==> src/rtl/serial_subtractor_if.sv <==
// Operand/result handshake bundle for serial_subtractor.
// The slave side is the subtractor; the master side is its producer/consumer.
interface serial_subtractor_if #(
  parameter int DATA_WIDTH = 4
);
  logic [DATA_WIDTH-1:0] in_a;
  logic [DATA_WIDTH-1:0] in_b;
  logic                  in_bi;
  logic                  in_vld;
  logic                  in_rd;
  logic [DATA_WIDTH-1:0] out_d;
  logic                  out_bo;
  logic                  out_vld;
  logic                  out_rd;

  modport master (
    output in_a, in_b, in_bi, in_vld, out_rd,
    input  in_rd, out_d, out_bo, out_vld
  );

  modport slave (
    input  in_a, in_b, in_bi, in_vld, out_rd,
    output in_rd, out_d, out_bo, out_vld
  );
endinterface

==> src/rtl/serial_subtractor.sv <==
// Bit-serial subtractor: d = a - b - bi, one bit per clock,
// through a single full-subtractor cell and a borrow flop.
module serial_subtractor #(
  parameter int DATA_WIDTH = 4
) (
  input logic               clk,
  input logic               rst,
  serial_subtractor_if.slave bus
);

  localparam int CW = (DATA_WIDTH > 1) ? $clog2(DATA_WIDTH) : 1;
  localparam logic [CW-1:0] LAST = CW'(DATA_WIDTH - 1);

  localparam logic [1:0] S_IDLE = 2'd0;
  localparam logic [1:0] S_BUSY = 2'd1;
  localparam logic [1:0] S_DONE = 2'd2;

  logic [1:0]            r_state;
  logic [DATA_WIDTH-1:0] r_sa;
  logic [DATA_WIDTH-1:0] r_sb;
  logic [DATA_WIDTH-1:0] r_d;
  logic                  r_br;
  logic [CW-1:0]         r_cnt;

  logic                  w_x;
  logic                  w_y;
  logic                  w_z;
  logic                  w_diff;
  logic                  w_bnext;
  logic                  w_in_xfer;
  logic                  w_out_xfer;
  logic [DATA_WIDTH-1:0] w_d_next;

  assign w_x = r_sa[0];
  assign w_y = r_sb[0];
  assign w_z = r_br;

  assign w_diff  = w_x ^ w_y ^ w_z;
  assign w_bnext = (~w_x & w_y) | (~(w_x ^ w_y) & w_z);

  // Difference bits enter at the MSB so bit i settles at position i.
  generate
    if (DATA_WIDTH == 1) begin : g_one
      assign w_d_next = w_diff;
    end else begin : g_many
      assign w_d_next = {w_diff, r_d[DATA_WIDTH-1:1]};
    end
  endgenerate

  assign bus.in_rd   = (r_state == S_IDLE);
  assign bus.out_vld = (r_state == S_DONE);
  assign bus.out_d   = r_d;
  assign bus.out_bo  = r_br;

  assign w_in_xfer  = bus.in_vld & bus.in_rd;
  assign w_out_xfer = bus.out_rd & bus.out_vld;

  always_ff @(posedge clk or posedge rst) begin
    if (rst) begin
      r_state <= S_IDLE;
      r_sa    <= '0;
      r_sb    <= '0;
      r_d     <= '0;
      r_br    <= 1'b0;
      r_cnt   <= '0;
    end else begin
      unique case (r_state)
        S_IDLE: begin
          if (w_in_xfer) begin
            r_sa    <= bus.in_a;
            r_sb    <= bus.in_b;
            r_br    <= bus.in_bi;
            r_cnt   <= '0;
            r_state <= S_BUSY;
          end
        end
        S_BUSY: begin
          r_d   <= w_d_next;
          r_sa  <= r_sa >> 1;
          r_sb  <= r_sb >> 1;
          r_br  <= w_bnext;
          r_cnt <= r_cnt + 1'b1;
          if (r_cnt == LAST) begin
            r_state <= S_DONE;
          end
        end
        S_DONE: begin
          if (w_out_xfer) begin
            r_state <= S_IDLE;
          end
        end
        default: begin
          r_state <= S_IDLE;
        end
      endcase
    end
  end

endmodule

==> src/flat_wrapper.sv <==
// flat-port wrapper written by rule: the top's interface ports become plain ports
module serial_subtractor_flat 
#(
  parameter int DATA_WIDTH = 4
)
  (clk, rst, bus_in_a, bus_in_b, bus_in_bi, bus_in_vld, bus_out_rd, bus_in_rd, bus_out_d, bus_out_bo, bus_out_vld);
  serial_subtractor_if #(.DATA_WIDTH(DATA_WIDTH)) bus_i ();
  input logic clk;
  input logic rst;
  input wire logic [$bits(bus_i.in_a)-1:0] bus_in_a;
  input wire logic [$bits(bus_i.in_b)-1:0] bus_in_b;
  input wire logic [$bits(bus_i.in_bi)-1:0] bus_in_bi;
  input wire logic [$bits(bus_i.in_vld)-1:0] bus_in_vld;
  input wire logic [$bits(bus_i.out_rd)-1:0] bus_out_rd;
  output wire logic [$bits(bus_i.in_rd)-1:0] bus_in_rd;
  output wire logic [$bits(bus_i.out_d)-1:0] bus_out_d;
  output wire logic [$bits(bus_i.out_bo)-1:0] bus_out_bo;
  output wire logic [$bits(bus_i.out_vld)-1:0] bus_out_vld;
  assign bus_i.in_a = bus_in_a;
  assign bus_i.in_b = bus_in_b;
  assign bus_i.in_bi = bus_in_bi;
  assign bus_i.in_vld = bus_in_vld;
  assign bus_i.out_rd = bus_out_rd;
  assign bus_in_rd = bus_i.in_rd;
  assign bus_out_d = bus_i.out_d;
  assign bus_out_bo = bus_i.out_bo;
  assign bus_out_vld = bus_i.out_vld;
  serial_subtractor #(.DATA_WIDTH(DATA_WIDTH)) u_core (.clk(clk), .rst(rst), .bus(bus_i));
endmodule
==> config.mk <==
export PLATFORM = ihp-sg13g2
export DESIGN_NAME = serial_subtractor_flat
export DESIGN_NICKNAME = d
export VERILOG_FILES = /design/src/rtl/serial_subtractor_if.sv /design/src/rtl/serial_subtractor.sv /design/src/flat_wrapper.sv
export SDC_FILE = /design/constraint.sdc
export NUM_CORES = 1
export LEC_CHECK = 0
export BUFFER_PORTS_ARGS = -buffer_cell sg13g2_buf_2
export CAP_MARGIN = 20
export CORE_AREA = 22 22 85 88
export CTS_BUF_LIST = sg13g2_buf_4 sg13g2_buf_8
export DETAILED_ROUTE_END_ITERATION = 10
export DIE_AREA = 0 0 107 110
export GPL_ROUTABILITY_DRIVEN = 0
export GPL_TIMING_DRIVEN = 1
export SETUP_SLACK_MARGIN = 0.15
export SLEW_MARGIN = 20
export SYNTH_ARGS = -nofsm -noshare
export SYNTH_HDL_FRONTEND = slang
export SYNTH_SLANG_ARGS = --single-unit
==> constraint.sdc <==
create_clock -name clk -period 1.15 [get_ports clk]
set_input_delay 0.23 -clock clk [delete_from_list [all_inputs] [get_ports clk]]
set_output_delay 0.23 -clock clk [all_outputs]
set_load 0.05 [all_outputs]
Yosys cells after proc, flatten, opt, wreduce, memory -nomap -nowiden
Index checks and enable logic that the tools add are counted.
Operators by class
  add/subtract/negate cells: 1
  eq/ne operators: 6
  multiplexer cells: 12
  bitwise operators: 9
  reductions and logical operators: 4
Operator list (number)
  $pmux W4 S2: 2
  $mux W2: 4
  $mux W4: 2
  $pmux W2 S3: 1
  $and A1 B1 Y1: 4
  $eq A2 B2 Y1 const B: 2
  $ne A2 B2 Y1 const B: 2
  $pmux W2 S2: 1
  $reduce_and A3 Y1: 1
  $add A2 B1 Y2 const B: 1
  $eq A2 B1 Y1 const B: 1
  $logic_not A2 Y1: 1
  $ne A2 B1 Y1 const B: 1
  $not A1 Y1: 2
  $pmux W1 S2: 1
  $reduce_and A2 Y1: 1
  $reduce_bool A2 Y1: 1
  $xor A1 B1 Y1: 2
  $mux W1: 1
  $or A1 B1 Y1: 1
Word-level totals
  register bits after elaboration: 17
  input bits: 13
  output and inout bits: 7
  word-level logic and storage cells: 38

Longest topological paths before layout
Gate-level depths: netlist (run 1).
  depth in word-level cells: 5
  depth in mapped cells: 5
  mapped depth without buffers: 3

Least setup slack after synthesis (run 1)
OpenSTA, ideal clock, no wires.
  path kind: reg-to-reg
  start: register u_core.r_state[1]
  end: register u_core.r_state[1]
  setup time: 0.129 ns
  data arrival time: 0.849 ns
  data required time: 1.021 ns
  slack: 0.173 ns
  stages on the path, launching flop included: 5
  path buffers: 1
  period minus slack after synthesis: 0.977 ns
  cells stage by stage: dfrbpq_1 -> buf_4 -> nor2b_1 -> nand2b_1 -> o21ai_1
On the way
  longest elaborated chain between the ends: 4
RTL lines
  start: declaration: RTL line serial_subtractor.sv:18  | logic [1:0] r_state;
  start signal: assignment: RTL line serial_subtractor.sv:60  | r_state <= S_IDLE;
  start signal: assignment: RTL line serial_subtractor.sv:74  | r_state <= S_BUSY;
  start signal: assignment: RTL line serial_subtractor.sv:84  | r_state <= S_DONE;
  $eq A2 B2 Y1 (*): RTL line serial_subtractor.sv:51  | assign bus.out_vld = (r_state == S_DONE);
  net bus_out_vld: RTL line flat_wrapper.sv:18  | output wire logic [$bits(bus_i.out_vld)-1:0] bus_out_vld;
  $and A1 B1 Y1: RTL line serial_subtractor.sv:56  | assign w_out_xfer = bus.out_rd & bus.out_vld;
  $ne A2 B2 Y1 (no line)
  $reduce_and A3 Y1 (no line)
The timed path passes the listed nets; every way through them passes the cells marked *.
A chain may end at the register's enable or synchronous reset.

Final worst setup path (run 1)
  start: register u_core.r_state[1]
  end: output port bus_out_vld
On the way
  longest elaborated chain between the ends: 1
RTL lines (RTL line)
  $eq A2 B2 Y1: serial_subtractor.sv:51
  end: declaration: flat_wrapper.sv:18
Every way passes these cells.

==> out/metrics.yaml, run 1 <==
run_status:
  status: "complete, no violations"
cells_and_area:
  fin_cells: 114
  nets: 126
  final_cell_mix: "o21ai_1, buf_2, dfrbpq_1"
  antenna_cells: 0
  drive_gt1_share_pct: 25.4
  syn2layout_area_growth_pct: 19.5
  final_common_cell: "o21ai_1"
  fin_util_pct: 44.1
timing:
  holdWs_ps: 220
  worst_pin_slew_ps: 238
  max_freq_mhz: 1080
  setup_tns_ps: 0
  drv_fanout: 0
  slew_viol_final: 0
  period_needed_ps: 926
  fin_ws_ps: 224
  setup_viol: 0
  finalHoldViolCount: 0
  grt_setup_unrepaired: "no"
  final.period_utilization_pct: 80.5
  maxSlewHeadroom_pct: 90.5
  fin_worst_skew_ps: 3.80
place:
  io_buffers: 19
  dpl_worst_slack_ps: 251
  dp_cells: 106
  dp_hpwl_um: 2120
routing:
  first_pass_iters: 4
  drc: 0
  vias: 668
  wl_per_cell_um: 24.1
  drt_wl_total_um: 2750
  postRouteAntennaNets: 0
  drt_iter0_drc: 51
  viasPerCell: 5.86
global_routing:
  grt_max_degree: 9
  grt_pass1_vias: 713
  grt_usage_pct: 3.53
  antenna_found_initial: 0
  grt.overflow.total: 0
  grt_pass1_wl_um: 4400
synthesis:
  synth-seq-area-share_pct: 55.8
  synth.area.top_cells: "dfrbpq_1, o21ai_1, mux2_1"
  netlist_instances: 81
  netlist_area_mm2: 0.00149
  synth.top_cell.area_share_pct: 55.8
  synth_nets: 94
  syn_avg_cell_area_um2: 18.4
  ys_types: 20
  ys_seq_elements: 17
  synth_warnings: 1
  synth_top_area_cell: "dfrbpq_1"
power_and_ir_drop:
  peakVddDrop_mv: 4.24
  power.density_mw_per_mm2: 1370
  p_leak_nw: 147
critical_path:
  crit_path_end_kind: "output port"
  arrival_ps: 700
  r2r_cells: 4
  critPathKind: "reg2out"
  crit_required_ps: 920
  start_kind: "flip-flop"
  critPathMaxFanout: 4
die:
  fp-row-count: 17
  dieHeight_um: 110
  coreArea_mm2: 0.00404
  dieWidth_um: 107
  die_area_mm2: 0.0118
  num_tap_cells: 0
  io_pins: 20
  initial_core_util_pct: 36.9
flow_run:
  cap_viol_max_count: 0
clock_network:
  cts_num_sinks: 17
  clk_path_buf_depth: 2
  clk_pin_slew_worst_paths_ps: 40
  cts_tree: "built"
  root_buffer: "buf_4"
  clock_latency_ps: 180
  cts_made_buffers: 5
  htree_levels: 2
min_path:
  hp-class: "in2reg"
  whs_path_depth: 3
[cell type report]
type	count	area, um^2
Timing Repair Buffer	29	256
Sequential cell	17	835
Clock inverter	3	16.3
Fill cell	261	2260
Inverter	4	21.8
Clock buffer	5	72.6
Multi-Input combinational cell	56	581
[logic make-up (layout without fill, tap and decap cells)]
group / count (synthesis) / after routing / share of synthesized area, %
buf+inv: 8 / 41 / 5.48
compound gates: 29 / 29 / 18.7
mux: 4 / 4 / 4.87
xor+xnor: 2 / 2 / 1.95
simple gates: 21 / 21 / 13.1
flops: 17 / 17 / 55.8
[metal layers]
layer	wire, um	up-vias	GRT usage, %
Metal5	0	-	0
Metal4	11	0	0
Metal3	1300	2	5.99
Metal2	1440	305	8.37
Metal1	-	361	-
[report_power, final]
part / switching (mW) / internal [mW] / total (mW)
Sequential: 0.132 / 1.16 / 1.29
Combinational: 0.493 / 0.352 / 0.844
Clock: 0.143 / 0.167 / 0.311
[state kept, by name (all words and copies together), names as in the netlist]
| register | flops |
|---|---|
| u_core.r_cnt | 2 |
| u_core.r_state | 2 |
| u_core.r_sa | 4 |
| u_core.r_sb | 4 |
| u_core.bus.out_bo | 1 |
| u_core.bus.out_d | 4 |
[final timing paths]
path / slack, ps / end / from
max: 220 / bus_out_vld / u_core.r_state[1]
min: 220 / u_core.r_sa[3] / bus_in_a[3]
max in group asynchronous: 550 / u_core.bus.out_bo / rst
min reg2reg: 300 / u_core.bus.out_d[3] / u_core.bus.out_d[3]
max reg2reg: 300 / u_core.bus.out_bo / u_core.r_state[0]
min in group asynchronous: 300 / u_core.bus.out_d[1] / rst
[cells in the mapped netlist]
master and count:
o21ai_1 21, dfrbpq_1 17, nor2b_1 8, a22oi_1 6, inv_1 4, mux2_1 4, nand2b_1 3, nand3_1 3
and2_1 2, buf_4 2, nor2_2 2, a21oi_1 1, a221oi_1 1, buf_1 1, buf_8 1, nand2_1 1
nand2b_2 1, nor2_1 1, xnor2_1 1, xor2_1 1
[through the flow]
stage	total power [mW]	cell area [um^2]
after global placement	2.10	1680
after floorplan	1.93	1490
final	2.44	1780
after global routing	2.58	1780
after detailed placement	2.13	1680
after CTS	2.46	1770
[critical path: stages (launching register included)]
cell and delay [ps]:
dfrbpq_1 210, nor2b_1 140, buf_4 160
[timing repair]
action,in CTS,in global routing
hold buffers,0,0
hold endpoints to repair,0,0
gates cloned,0,0
resized for setup,1,3
setup buffers,0,0
setup endpoints to repair,1,3
No activity file was read; power rests on OpenSTA's default activity.
==> run 2: changes to the inputs <==
- ABC_AREA: default -> 1
- clock period: 1.15 -> 0.9 ns (I/O delays scaled with it)
==> run 2 against run 1 <==
First-iteration DRC count fell by 55%; sequential power up 34%; cell count grew 12%; clock power grew 26%; clock-buffer cell count stayed put; register-to-register slack worse by 140 ps; critical path depth grew 1; critical path type unchanged; critical endpoint unchanged; largest cell class unchanged.
==> out/metrics.yaml, run 2 <==
die:
  initial_core_util_pct: 36.7
  io_pins: 20
  dieHeight_um: 110
  coreArea_mm2: 0.00404
  dieWidth_um: 107
  fp-row-count: 17
  num_tap_cells: 0
  die_area_mm2: 0.0118
routing:
  drc: 0
  dr_wl_metal4_um: 24
  drt_iter0_drc: 23
  metal3_length_um: 980
  first_pass_iters: 4
  viasPerCell: 5.20
  wl_per_cell_um: 20.9
  postRouteAntennaNets: 0
  highest_layer: "Metal4"
  drt_wl_total_um: 2680
  wl_metal2_um: 1670
  vias: 665
timing:
  drv_fanout: 0
  setup_viol: 0
  grt_setup_unrepaired: "yes"
  final.period_utilization_pct: 90.3
  setup_tns_ps: 0
  fin_worst_skew_ps: 2.16
  slew_viol_final: 0
  maxSlewHeadroom_pct: 91.4
  max_freq_mhz: 1230
  worst_pin_slew_ps: 216
  holdWs_ps: 172
  period_needed_ps: 813
  finalHoldViolCount: 0
global_routing:
  antenna_found_initial: 0
  grt_max_degree: 9
  grt_pass1_vias: 718
  grt_usage_pct: 3.54
  grt.overflow.total: 0
  grt_pass1_wl_um: 4320
clock_network:
  htree_levels: 2
  hold_buffers: 0
  clk_pin_slew_worst_paths_ps: 40
  cts_tree: "built"
  clock_latency_ps: 180
  root_buffer: "buf_4"
  cts_num_sinks: 17
  cts_made_buffers: 5
  clk_path_buf_depth: 2
synthesis:
  netlist_area_mm2: 0.00148
  ys.flop_type: "dfrbpq_1"
  synth.area.top_cells: "dfrbpq_1, nand2_1, a21oi_1"
  yosys-top-cells-count: "nand2_1, dfrbpq_1, a21oi_1"
  syn_avg_cell_area_um2: 16.1
  synth_nets: 105
  ys_seq_elements: 17
  synth.top_cell.area_share_pct: 56.1
  yosysMostFrequentCell: "nand2_1"
  ys_types: 17
  netlist_instances: 92
  synth-seq-area-share_pct: 56.1
  synth_top_area_cell: "dfrbpq_1"
  synth_warnings: 1
critical_path:
  critPathKind: "reg2out"
  crit_required_ps: 720
  critPathMaxFanout: 4
  crit_path_end_kind: "output port"
  start_kind: "flip-flop"
  cpPeakStageDelay_ps: 230
  crit_buf_inv: 2
  crit_chain: "inv_4 -> nor2_2 -> buf_8"
  slowest_stage: "dfrbpq_2"
  arrival_ps: 630
  critical_path.top_delay_family: "flip-flops"
power_and_ir_drop:
  power.internal_mw: 2.42
  seqPwrFrac_pct: 48.5
  p_sw_mw: 1.15
  power.density_mw_per_mm2: 1890
  swShare_pct: 32.2
  p_leak_nw: 143
  peakVddDrop_mv: 22.8
  p_clk_share_pct: 11.0
  combPwrFrac_pct: 40.5
cells_and_area:
  fin_util_pct: 46.8
  syn2layout_area_growth_pct: 27.4
  final_cell_mix: "buf_2, nand2_1, dfrbpq_1"
  antenna_cells: 0
  final_common_cell: "buf_2"
  fin_cells: 128
  nets: 140
  drive_gt1_share_pct: 32.8
place:
  io_buffers: 19
  dp_hpwl_um: 2030
  dp_cells: 116
min_path:
  hp-class: "in2reg"
run_status:
  status: "complete, no violations"
flow_run:
  cap_viol_max_count: 0
## run 2: cell types whose count changed in the layout (fill, tap and decap cells not counted), sizes merged, moves of 2 or more
cell / before / now
a21oi: 1 / 16
nand2: 1 / 21
o21ai: 21 / 4
nor2: 3 / 12
and2: 2 / 0
inv: 7 / 14
nor2b: 8 / 0
a22oi: 6 / 1
nand2b: 4 / 1
## run 2: layer usage
layer   track usage [%]  vias up
Metal3             4.78        6
Metal1                -      378
Metal4                0        0
Metal2             9.97      281
Metal5                0        -
## run 2: kinds of logic (layout without fill, tap and decap cells)
family,Yosys count,after routing,share of synthesized area (%)
buf+inv,13,49,6.85
simple gates,37,37,19.1
xor+xnor,1,1,0.978
flops,17,17,56.1
compound gates,21,21,13.3
mux,3,3,3.67
## run 2: what timing repair did
action | CTS | global route
pin swaps | 2 | 3
endpoints found under the setup margin | 17 | 20
gates resized for setup | 8 | 8
setup buffers | 2 | 2
hold endpoints to repair | 0 | 0
## run 2: cell type report
cell class	count	area [um^2]
Multi-Input combinational cell	62	562
Inverter	11	67.1
Sequential cell	17	836
Fill cell	253	2150
Clock buffer	5	72.6
Timing Repair Buffer	30	336
Clock inverter	3	16.3
## run 2: path summary, 6_finish.rpt
kind / startpoint / to / slack [ps] / depth (start not counted)
setup / recovery: u_core.r_state[1] / bus_out_vld / 90 / 3
hold / removal: bus_in_b[3] / u_core.r_sb[3] / 170 / 3
setup reg to reg: u_core.r_state[0] / u_core.r_cnt[1] / 160 / 5
hold reg to reg: u_core.r_cnt[1] / u_core.r_cnt[1] / 300 / 2
max in group asynchronous: rst / u_core.r_sa[3] / 400 / 3
min in group asynchronous: rst / u_core.bus.out_d[2] / 220 / 2
## run 2: worst register-to-register path, stage delays in order, from the launching register on
cell	delay, ps
dfrbpq_2	220
inv_2	60
a21oi_2	110
buf_1	100
nand2_1	50
a22oi_1	70
## run 2: power by group through the flow
stage	combinational [mW]	clock [mW]	sequential, mW
floorplan	0.782	0	1.87
global placement	1.20	0	1.72
detailed placement	1.20	0	1.73
CTS	1.32	0.404	1.72
global route	1.61	0.437	1.76
finish	1.45	0.393	1.73
## run 2: through the flow
stage	instance area (um^2)	total power, mW	setup slack, ps
detailed placement	1680	2.93	82.7
CTS	1820	3.45	73.8
global placement	1680	2.91	91.8
finish	1890	3.57	87.2
floorplan	1490	2.65	170
global route	1890	3.80	42.2
==> run 3: changes to the inputs <==
- ABC_AREA: 1 -> default
- BUFFER_PORTS_ARGS: -buffer_cell sg13g2_buf_2 -> default
- CTS_BUF_LIST: sg13g2_buf_4 sg13g2_buf_8 -> sg13g2_buf_8 sg13g2_buf_16
- DONT_BUFFER_PORTS: default -> 1
==> run 3 against run 2 <==
Sequential share of layout area is 0.13 points lower; wire length is 7.1% higher; worst hold slack worse by 27 ps; die area stayed put; non-clock buffer count stayed put; total power is 0.73% higher; setup slack better by 11 ps; critical path type unchanged; critical endpoint is now bus_in_rd.
==> out/metrics.yaml, run 3 (same netlist as run 1, synthesis figures left out) <==
routing:
  viasPerCell: 6.00
  first_pass_iters: 4
  vias: 690
  postRouteAntennaNets: 0
  drt_wl_total_um: 2870
  drc: 0
  wl_per_cell_um: 24.9
  drt_iter0_drc: 53
global_routing:
  grt.overflow.total: 0
  grt_max_degree: 9
  grt_pass1_vias: 691
  grt_pass1_wl_um: 4360
  grt_usage_pct: 3.65
  antenna_found_initial: 0
critical_path:
  rrSetupSlack_ps: 120
  r2r_cells: 5
  crit_required_ps: 720
  reg2reg_from: "u_core.r_state[1]"
  crit_path_end_kind: "output port"
  rr_endpoint: "u_core.bus.out_bo"
  critPathMaxFanout: 6
  arrival_ps: 620
  critPathKind: "reg2out"
  start_kind: "flip-flop"
cells_and_area:
  final_cell_mix: "o21ai_1, buf_1, dfrbpq_1"
  nets: 127
  syn2layout_area_growth_pct: 27.1
  drive_gt1_share_pct: 23.5
  fin_cells: 115
  final_common_cell: "o21ai_1"
  antenna_cells: 0
  fillers: 254
die:
  die_area_mm2: 0.0118
  dieHeight_um: 110
  dieWidth_um: 107
  io_pins: 20
  initial_core_util_pct: 36.9
  fp-row-count: 17
  coreArea_mm2: 0.00404
  num_tap_cells: 0
min_path:
  hp-class: "in2reg"
  hold_path_end: "u_core.r_sa[3]"
  whs_path_depth: 2
  worst_hold_startpoint: "bus_in_vld"
power_and_ir_drop:
  p_leak_nw: 145
  power_mw: 3.59
  peakVddDrop_mv: 9.53
  power.density_mw_per_mm2: 1900
clock_network:
  cts_tree: "built"
  clock_latency_ps: 140
  hold_buffers: 0
  cts_made_buffers: 5
  htree_levels: 2
  cts_num_sinks: 17
  root_buffer: "buf_8"
  clk_path_buf_depth: 2
  clk_pin_slew_worst_paths_ps: 30
timing:
  setup_viol: 0
  drv_fanout: 0
  grt_setup_unrepaired: "yes"
  finalHoldViolCount: 0
  final.period_utilization_pct: 89.0
  holdWs_ps: 145
  period_needed_ps: 801
  slew_viol_final: 0
  fin_worst_skew_ps: 1.98
  setup_tns_ps: 0
  maxSlewHeadroom_pct: 91.2
  fin_ws_ps: 98.6
  worst_pin_slew_ps: 220
  max_freq_mhz: 1250
flow_run:
  cap_viol_max_count: 0
place:
  dp_cells: 94
  dp_hpwl_um: 1860
  io_buffers: 0
  dpl_worst_slack_ps: 103
run_status:
  status: "complete, no violations"
[run 3: changes by cell type in the layout (fill, tap and decap cells not counted), moves of 5 or more]
cell,before,now
a21oi_1,14,1
a22oi_1,1,6
buf_1,3,16
buf_2,21,9
buf_4,7,0
buf_8,4,10
inv_1,12,7
nand2_1,20,1
nor2_1,9,0
nor2b_1,0,6
o21ai_1,4,21
[run 3: worst max path at each step]
stage                      startpoint  slack (ps)                end
global placement    u_core.r_state[0]         140          bus_in_rd
floorplan           u_core.r_state[0]         120  u_core.r_state[1]
detailed placement  u_core.r_state[0]         100          bus_in_rd
CTS                 u_core.r_state[0]          90          bus_in_rd
global route        u_core.r_state[1]          70          bus_in_rd
finish              u_core.r_state[1]         100          bus_in_rd
[run 3: per-stage QoR]
stage	area (um^2)	utilization (%)
3_5_place_dp	1590	39.4
4_1_cts	1820	45.1
2_1_floorplan	1540	-
6_report	1900	46.9
3_3_place_gp	1590	39.4
5_1_grt	1900	46.9
[run 3: report_power, final]
group	switching [mW]	internal (mW)
sequential	0.164	1.48
clock	0.222	0.419
combinational	0.677	0.629
total	1.06	2.53
[run 3: metal layers]
layer	vias up	GRT usage (%)	routed length, um
Metal1	364	-	-
Metal2	307	9.07	1440
Metal3	19	5.86	1300
Metal4	0	0	122
Metal5	-	0	0
[run 3: layout make-up]
class / count / area, um^2 / area share, %
multi-input cells: 56 / 588 / 31.0
flip-flops and latches: 17 / 836 / 44.1
repair buffers: 30 / 316 / 16.7
inverters: 4 / 21.8 / 1.15
clock inverters: 3 / 16.3 / 0.861
clock buffers: 5 / 118 / 6.22
[run 3: timing repair]
| item | CTS | global route |
|---|---|---|
| gates resized for setup | 8 | 7 |
| endpoints found under the setup margin | 7 | 19 |
| gates cloned | 0 | 0 |
| setup buffers | 7 | 6 |
| endpoints found under the hold margin | 0 | 0 |
| pin swaps | 2 | 6 |
[run 3: critical path, stage by stage (launching register included)]
cell and delay [ps]:
dfrbpq_2 210, buf_8 90, nor2_2 80, buf_8 110
